File: src/rtl/div_iter.sv
// Multi-cycle unsigned restoring divider; retires BITS_PER_CYCLE quotient bits per clock
// and reports results with a one-cycle done pulse, using a start/busy/done handshake.
module div_iter #(
  parameter int WIDTH          = 16,
  parameter int BITS_PER_CYCLE = 4
) (
  input  logic             clock,
  input  logic             reset,
  input  logic             start,
  input  logic [WIDTH-1:0] dividend,
  input  logic [WIDTH-1:0] divisor,
  output logic             busy,
  output logic             done,
  output logic [WIDTH-1:0] quotient,
  output logic [WIDTH-1:0] remainder,
  output logic             div_by_zero
);

  localparam int ITERS = WIDTH / BITS_PER_CYCLE;
  localparam int CW    = $clog2(ITERS + 1);

  typedef enum logic [1:0] {IDLE, RUN, DONE} state_t;

  state_t           state;
  logic [WIDTH:0]   rem_acc, rem_nxt;
  logic [WIDTH-1:0] q_sh, q_nxt, dvs;
  logic [CW-1:0]    count;
  logic             last_step;

  // Unrolled restoring steps; the trial subtract is a compare so no borrow bit is kept.
  always_comb begin
    rem_nxt = rem_acc;
    q_nxt   = q_sh;
    for (int unsigned i = 0; i < BITS_PER_CYCLE; i++) begin
      rem_nxt = {rem_nxt[WIDTH-1:0], q_nxt[WIDTH-1]};
      q_nxt   = q_nxt << 1;
      if (rem_nxt >= {1'b0, dvs}) begin
        rem_nxt  = rem_nxt - {1'b0, dvs};
        q_nxt[0] = 1'b1;
      end
    end
  end

  assign last_step = (count == CW'(ITERS - 1));

  always_ff @(posedge clock) begin
    if (reset) begin
      state       <= IDLE;
      busy        <= 1'b0;
      done        <= 1'b0;
      quotient    <= '0;
      remainder   <= '0;
      div_by_zero <= 1'b0;
      count       <= '0;
      rem_acc     <= '0;
      q_sh        <= '0;
      dvs         <= '0;
    end else begin
      case (state)
        IDLE, DONE: begin
          done <= 1'b0;
          if (start) begin
            rem_acc <= '0;
            q_sh    <= dividend;
            dvs     <= divisor;
            count   <= '0;
            busy    <= 1'b1;
            state   <= RUN;
          end else begin
            state <= IDLE;
          end
        end
        RUN: begin
          rem_acc <= rem_nxt;
          q_sh    <= q_nxt;
          count   <= count + CW'(1);
          if (last_step) begin
            quotient    <= q_nxt;
            remainder   <= rem_nxt[WIDTH-1:0];
            div_by_zero <= (dvs == '0);
            done        <= 1'b1;
            busy        <= 1'b0;
            state       <= DONE;
          end
        end
        default: state <= IDLE;
      endcase
    end
  end

endmodule

File: config.mk
export PLATFORM = asap7
export DESIGN_NAME = div_iter
export DESIGN_NICKNAME = d
export VERILOG_FILES = /design/src/rtl/div_iter.sv
export SDC_FILE = /design/constraint.sdc
export NUM_CORES = 1
export LEC_CHECK = 0
export BUFFER_PORTS_ARGS = -buffer_cell BUFx4_ASAP7_75t_R
export CAP_MARGIN = 20
export CORE_ASPECT_RATIO = 1.4
export CORE_UTILIZATION = 60
export CORNER = TC
export CTS_CLUSTER_SIZE = 24
export DETAILED_ROUTE_END_ITERATION = 8
export PLACE_DENSITY = 0.81
export SLEW_MARGIN = 15
export SYNTH_ARGS = -nofsm -noshare
export SYNTH_HDL_FRONTEND = slang
export SYNTH_SLANG_ARGS = --single-unit
File: constraint.sdc
# times in ps, capacitances in fF
create_clock -name clock -period 3270 [get_ports clock]
set_clock_uncertainty 20 [all_clocks]
set_input_delay 981 -clock clock [delete_from_list [all_inputs] [get_ports clock]]
set_output_delay 981 -clock clock [all_outputs]
set_load 0.5 [all_outputs]
# == After elaboration in Yosys (flattened, before gate mapping) ==
# Cells that the tools add are included.
# Widths: inputs -> output; s select.
# word_totals
register_bits,88
latch_bits,0
ramBits,0
mem_bits_ro,0
in_bits,35
out_inout_bits,35
elab_cells,55
n_memories,0
# classes
n_addsub,5
multipliers,0
n_div,0
magnitude_cmp,4
eq_ne,5
shifts,0
mux,22
bitwise,0
reduce_logical,9
# ops
op,count
$mux 16,6
$ge 17x16->1,4
$pmux 16 s2,2
$sub 16x16->16,4
$logic_not 16->1,1
$mux 1,8
$reduce_and 2->1,4
$pmux 3 s2,1
$ne 2x2->1 const B,2
$pmux 1 s2,2
$pmux 2 s2,1
$add 3x1->3 const B,1
$eq 3x2->1 const B,1
$mux 3,1
$reduce_and 3->1,1
$eq 2x1->1 const B,1
$eq 2x2->1 const B,1
$logic_not 2->1,1
$mux 2,1
$reduce_bool 2->1,1
$reduce_or 2->1,1

# == Longest topological paths before layout ==
# Gate-level depths: netlist (run 1).
# depth
ltp_word,9
depth_mapped,40
ltp_nobuf,35

# == Least setup slack after synthesis (run 1) ==
# Ideal clock, no wire load.
# synth_path
path_kind,flip-flop to flip-flop
from,register dvs[0]
to,register rem_acc[2]
setup_time_ps,21.3
t_arrival_ps,1194.6
required_ps,3228.7
path_slack_ps,2034.1
path_stages_with_launch,41
period_less_slack_ps,1235.9
cell_sequence,DFFHQNx1 BUFx2 INVx1 NAND2x1 FAx1 INVx1 MAJx2 AOI211x1 NOR2x1 XNOR2x2 AO21x1 XNOR2x2 XNOR2x2 AND2x2 AO221x1 BUFx6f AOI22x1 BUFx3 (+5 left out) AND2x2 OA211x2 OR3x1 MAJx2 OA211x2 NAND2x1 OR4x1 AND4x2 XNOR2x1 NAND2x1 OR4x1 AND3x1 OR4x1 BUFx6f BUFx12f AND2x4 OR4x1 NAND3x1
# synth_between
elab_chain_len,9
# synth_lines
item,line,source
"start, declared",26,"logic [WIDTH-1:0] q_sh, q_nxt, dvs;"
"start signal, assigned",65,dvs <= divisor;
$sub 16x16->16 / $ge 17x16->1 (equally long branches),"38, 37",
$mux 16,37,"if (rem_nxt >= {1'b0, dvs}) begin"
$sub 16x16->16 / $ge 17x16->1 (equally long branches),"38, 37",
$mux 16,37,
$ge 17x16->1 / $sub 16x16->16 (equally long branches),"37, 38",
$mux 16,37,
$sub 16x16->16 / $ge 17x16->1 (equally long branches),"38, 37",
$mux 16 *,37,
$pmux 16 s2 *,59,case (state)
"end signal, assigned",74,rem_acc <= rem_nxt;
"end, declared",25,"logic [WIDTH:0] rem_acc, rem_nxt;"
# Mark *: on every way between the ends. The rest lies on a longest branch, timed or not.
# A chain may end at the register's enable or synchronous reset.

# == Worst setup path in the final report (run 1) ==
# layout_path
from,register dvs[11]
to,register remainder[10]
# layout_between
elab_chain_len,8
# layout_lines
item,line,source
$sub 16x16->16 / $ge 17x16->1 (equally long branches),"38, 37",
$mux 16,37,
$sub 16x16->16 / $ge 17x16->1 (equally long branches),"38, 37",
$mux 16,37,
$ge 17x16->1 / $sub 16x16->16 (equally long branches),"37, 38",
$mux 16,37,
$sub 16x16->16 / $ge 17x16->1 (equally long branches),"38, 37",
$mux 16 *,37,
"end signal, assigned",79,remainder <= rem_nxt[WIDTH-1:0];
"end, declared",15,"output logic [WIDTH-1:0] remainder,"
# Marked as above.

==> metrics.md, run 1 <==
| Metric | Value |
|---|---|
| Clk slew on worst S/H paths | 30 ps |
| Die X | around 16 um |
| Vias in the first global route | 11.9k |
| Sequential Area | between 20 and 30 um^2 |
| Syn_area_per_cell | 0.119 um^2 |
| Dpl ws | 1741 ps |
| Area occupied by multi-input gates | 121 um^2 |
| Layout Area Growth over Synthesis | 4.08% |
| Hold WS | approximately 43 ps |
| Total Nets Final | 1,375 |
| H-tree Lvls | 3 |
| Critical Path Source Type | flip-flop |
| Max stage delay on crit path | 119 ps |
| Required time worst endpoint | 3307 ps |
| Sequential fraction of the synthesis area | 16.1% |
| Routed wl M4 | 411 um |
| DR vias | 13.2k |
| Worst path top cell family by delay | compound AO/OA/AOI/OAI gates |
| Clk sink count | 88 |
| DRC violations left | 0 |
| Top post-synthesis cells by area | DFFHQNx1 16%, XNOR2x2 10%, AO21x1 5.5% |
| Root Driver | BUFx4 |
| Post-Layout Cell Count | 1,483 |
| Crit path buf inv count | 2 |
| Num ports | 70 |
| #FFs+latches synth | 88 |
| Setup_tns | 0 ps |
| Net Count, Synth | 1,375 |
| M3 WL | 2340 um |
| Commonest cells post-synth | 112 x INVx1, 102 x XNOR2x2, 101 x AO21x1, 89 x NAND2x1, 88 x DFFHQNx1 |
| Max cap viols | 0 |
| Gate Count Post-Synth | 1,336 |
| Num CTS Buffers | 9 |
| Worst-Skew Late Latency | 71 ps |
| DRT iter0 DRCs | 370 |
| HPWL Detailed | 3410 um |
| Port bufs | 69 |
| Final setup violating endpoints | 0 |
| Crit path max fanout | 34 |
| Detail Route Antenna Nets | 0 |
| Pins Over Slew Limit | 0 |
| Crit path DAT | 1609 ps |
| Ys async rst share | 0% |
| Fillcell total | 1,371 |
| Inserted Diodes | 0 |
| Worst relative slew slack | 28.7% |
| Total routed wirelength | around 4300 um |
| Yosys warnings | 1 |
| CTS tree | done |
| Peak Freq | around 640 MHz |
| Fraction of layout cells with a size suffix above 1 | 39.1% |
| Global-route wire length before repair | 6400 um |
| Setup bufs post-CTS | 0 |
| Most used DFF post-synth | DFFHQNx1 |
| Top-area cell type share of the netlist area | 16.1% |
| WL M2 | 1270 um |
| DR pass1 iterations | 4 |
| Routed len/inst | just under 3 um |
| Slew @ Worst Pin | 228 ps |
| Average vias per placed instance | 8.90 |
| Post-cts resize count | 0 |
| Placer Congestion | 0.684 |
| Post-route clock period utilization | 48.1% |
| Tightest Hold Check Type | reg2reg |
| Post-synth cell types | 51 |
| Yosys top cell by area | DFFHQNx1 |
| PnR worst setup slack | 1698 ps |
| Slowest cell on crit path | DFFHQNx1 |
| Starting Density | 60.7% |
| Mapped cell area | 160 um^2 |
| CTS Hold Buffers Added | 0 |
| Maximum clock path buffer count | 2 |
| Largest net degree at the start of global routing | 57 |
| Fin crit period | approximately 1600 ps |
| Total gr overflow | 0 |
| Core footprint | about 260 um^2 |
| Outcome | finished, final reports clean |
| All-Layer GR Usage | 15.2% |
| Die height | between 20 and 25 um |
| Fin. Hold Viols | 0 |
| Row cnt | 71 |
| CP Capture Type | flip-flop |
| Critical path class | reg2reg |
| Top-count cell post-synth | INVx1 |
| Unrepaired setup endpoints after global routing | no |
| Die area | 336 um^2 |
| Dpl cells | roughly 1.5k |
cells by family (layout without fill, tap and decap cells):
group	count (synthesis)	in the layout	share of synthesized area, %
xor gates and xnor gates	134	134	13.6
and+or+nand+nor	479	479	28.5
buffers and inverters	201	206	7.91
adders and majority gates	31	31	2.73
AOI/OAI and AO/OA	403	403	31.2
DFF	88	88	16.1
layer usage:
metal | vias up | share of wire, % | GRT usage [%]
M1 | 4791 | - | -
M2 | 7233 | 29 | 28.3
M3 | 997 | 54 | 34.8
M4 | 170 | 9.5 | 3.01
M5 | 6 | 6.5 | 6.49
M6 | 4 | 0.023 | 0.0190
M7 | - | 0.30 | 0.416
through the flow:
step                utilization [%]  instance area, um^2
floorplan                         -                  160
global placement               62.3                  164
detailed placement             62.3                  164
CTS                            63.2                  166
global route                   63.2                  166
finish                         63.2                  166
worst register-to-register path, delay by kind of cell (launching register included):
family	cells	stage delay, ps
flip-flops	1	119
buffers and inverters	2	70
adder cells (fa/ha/maj)	1	53
XOR/XNOR	3	149
AO/OA/AOI/OAI	14	593
AND/OR/NAND/NOR	13	556
flip-flops by register name (all words and copies together) (netlist names):
register / count
state: 2
count: 3
rem_acc: 16
remainder: 16
busy: 1
done: 1
div_by_zero: 1
q_sh: 16
quotient: 16
dvs: 16
path summary, 6_finish.rpt:
kind | endpoint | from | cells past startpoint | slack [ps]
setup / recovery | remainder[10]$_SDFFE_PP0P_ | dvs[11]$_SDFFE_PP0P_ | 33 | 1698
hold / removal | rem_acc[7]$_SDFFE_PP0P_ | rem_acc[7]$_SDFFE_PP0P_ | 1 | 43
setup reg to reg | remainder[10]$_SDFFE_PP0P_ | dvs[11]$_SDFFE_PP0P_ | 33 | 1698
hold reg to reg | rem_acc[7]$_SDFFE_PP0P_ | rem_acc[7]$_SDFFE_PP0P_ | 1 | 43
cell type report:
cell class	instances	share of cell area, %
clock buffer	12	0.956
multi-input combinational	1047	73.0
tap	142	2.49
clock inverter	4	0.412
inverter	112	2.95
timing repair buffer	78	4.71
sequential	88	15.4
cell usage in the layout, fill, tap and decap left out, types with 7 or more instances in the layout:
cell      count
INVx1       112
XNOR2x2     102
AO21x1      101
NAND2x1      89
DFFHQNx1     88
BUFx4        78
AND2x2       73
OA211x2      67
OR3x1        65
AND3x1       63
OA21x2       46
OR2x2        45
NOR2x1       38
AOI21x1      28
AND4x1       28
AO32x1       28
MAJx2        27
OR4x1        27
OAI21x1      22
AO211x2      19
AOI211x1     19
NAND3x1      17
XOR2x2       17
AO22x1       16
AO221x1      16
XNOR2x1      14
AND5x1       11
NOR3x1        9
BUFx3         9
AO31x2        7
OAI22x1       7
Power of run 1 is left out: the tool's default activity adds up to more than one toggle a clock period on the data nets, which glitch-free logic cannot reach.
==> inputs of run 2 (changes only) <==
Clock period 3270 ps to 1470 ps, I/O delays scaled along.
==> run 2 against run 1 <==
Sequential share of layout area is 0.20 points lower. Worst hold slack improved by 2.6 ps. Fmax increased by 11%. Cell area is 1.3% higher. Critical path depth is 3 lower. Largest cell class unchanged. Die area did not move. Clock-buffer cell count is the same. Worst setup slack got worse by 1600 ps. First-iteration DRC count is 25% lower. Global-route usage up 0.43 points. Register-to-register slack worse by 1600 ps. Sequential cell count stayed put.
==> metrics.md, run 2 (same netlist as run 1, synthesis figures left out) <==
| Metric | Value |
|---|---|
| Slew @ Worst Pin | 195 ps (-32.8 ps) |
| Num ports | 70 (unchanged) |
| Routed len/inst | 2.93 um (+0.55%) |
| Placer Congestion | 0.662 (-3.2%) |
| Unrepaired setup endpoints after global routing | no |
| Peak Freq | 706 MHz (+11%) |
| Fin crit period | 1417 ps (-155 ps) |
| Inserted Diodes | 0 (unchanged) |
| HPWL Detailed | 3500 um (+2.6%) |
| Worst path top cell family by delay | simple AND/OR/NAND/NOR gates |
| Post-route clock period utilization | 96.4% (+48 points) |
| Clk sink count | 88 (unchanged) |
| Worst-Skew Late Latency | 71 ps (about the same) |
| Detail Route Antenna Nets | 0 (unchanged) |
| Most common cell after layout, fill and taps aside | INVx1 |
| Average vias per placed instance | 8.85 (-0.60%) |
| Final setup violating endpoints | 0 (unchanged) |
| Num CTS Buffers | 9 (unchanged) |
| Tightest Hold Check Type | reg2reg |
| Clk slew on worst S/H paths | 33 ps (+3 ps) |
| Slowest cell on crit path | DFFHQNx1 |
| Outcome | finished, final reports clean |
| All-Layer GR Usage | 15.6% (+0.43 points) |
| DR vias | 13.3k (+0.87%) |
| Critical Path Source Type | flip-flop |
| Setup_tns | 0 ps (unchanged) |
| Maximum clock path buffer count | 2 (unchanged) |
| Root Driver | BUFx4 |
| H-tree Lvls | 3 (unchanged) |
| CTS tree | done |
| Crit path DAT | 1456 ps (-153 ps) |
| Die area | 336 um^2 (unchanged) |
| Die X | 15.8 um (unchanged) |
| Core footprint | 263 um^2 (unchanged) |
| CP most frequent cell | AND2x2 |
| Critical path class | reg2reg |
| Total routed wirelength | 4410 um (+2.0%) |
| CP Capture Type | flip-flop |
| Crit path max fanout | 18 (-47%) |
| Crit path buf inv count | 1 (-1) |
| Max stage delay on crit path | 96 ps (-23 ps) |
| Die height | 21.3 um (unchanged) |
| Fin. Hold Viols | 0 (unchanged) |
| DR pass1 iterations | 4 (unchanged) |
| Global-route wire length before repair | 6530 um (+2.0%) |
| Setup bufs post-CTS | 0 (unchanged) |
| Port bufs | 69 (unchanged) |
| Required time worst endpoint | 1508 ps (-1798 ps) |
| Fraction of layout cells with a size suffix above 1 | 40.1% (+0.98 points) |
| Total gr overflow | 0 (unchanged) |
| Row cnt | 71 (unchanged) |
| Vias in the first global route | 11.9k (+0.076%) |
| Total Nets Final | 1,398 (+1.7%) |
| Max cap viols | 0 (unchanged) |
| Starting Density | 60.7% (unchanged) |
| Pins Over Slew Limit | 0 (unchanged) |
| CTS Hold Buffers Added | 0 (unchanged) |
| Most frequent cells in the layout | 112 x INVx1, 102 x XNOR2x2, 101 x AO21x1, 89 x NAND2x1, 88 x DFFHQNx1 |
| Largest net degree at the start of global routing | 50 (-12%) |
| Post-cts resize count | 0 (unchanged) |
| Layout Area Growth over Synthesis | 5.42% |
| Post-Layout Cell Count | 1,505 (+1.5%) |
| Dpl cells | 1,490 (+1.6%) |
| Worst relative slew slack | 39.0% (+10 points) |
| DRT iter0 DRCs | 278 (-25%) |
| DRC violations left | 0 (unchanged) |
run 2: cell types whose count changed in the layout (fill, tap and decap cells not counted):
cell          before  now
BUFx4f             2    0
BUFx10             0    1
CKINVDCx5p33       1    2
INVx5              1    0
BUFx3              9   32
INVx8              1    0
BUFx2              0    1
run 2: worst register-to-register path, delay by kind of cell (launching register included):
family	cells	stage delay, ps
flops	1	96
buf+inv	1	16
xor+xnor	4	186
compound gates	10	424
simple gates	13	590
fa+ha+maj	2	73
run 2: path summary, 6_finish.rpt:
| check | start | endpoint | slack [ps] | depth (start not counted) |
|---|---|---|---|---|
| worst max-delay path | dvs[12]$_SDFFE_PP0P_ | remainder[0]$_SDFFE_PP0P_ | 53 | 30 |
| worst max register to register | dvs[12]$_SDFFE_PP0P_ | remainder[0]$_SDFFE_PP0P_ | 53 | 30 |
| worst min register to register | rem_acc[7]$_SDFFE_PP0P_ | rem_acc[7]$_SDFFE_PP0P_ | 46 | 1 |
| worst min-delay path | rem_acc[7]$_SDFFE_PP0P_ | rem_acc[7]$_SDFFE_PP0P_ | 46 | 1 |
run 2: cell type report:
type / count / area (um^2)
repair buffers: 101 / 9.84
clock inverters: 3 / 0.758
multi-input cells: 1047 / 121
fillers: 1409 / 94.6
flip-flops and latches: 88 / 25.7
inverters: 112 / 4.90
well taps: 142 / 4.14
clock buffers: 12 / 1.63
run 2: layer usage:
layer | wire [um] | global-route usage, % | part of all wire [%] | up-vias
M2 | 1280 | 29.5 | 29 | 7211
M1 | - | - | - | 4837
M5 | 292 | 7.13 | 6.6 | 2
M4 | 468 | 3.31 | 11 | 176
M6 | 2 | 0 | 0.045 | 0
M3 | 2370 | 35.2 | 54 | 1090
M7 | 0 | 0 | 0 | -
run 2: metrics by stage:
| stage | area [um^2] | setup slack (ps) | utilization (%) | hold slack [ps] |
|---|---|---|---|---|
| finish | 168 | 52.9 | 64.0 | 46.0 |
| global route | 168 | 34.9 | 64.0 | 47.6 |
| CTS | 168 | 87.6 | 64.0 | 45.3 |
| detailed placement | 166 | 93.2 | 63.1 | 45.1 |
| global placement | 166 | 95.2 | 63.1 | 45.1 |
| floorplan | 160 | 234 | - | 36.0 |
Power of run 2 is left out for the same reason.
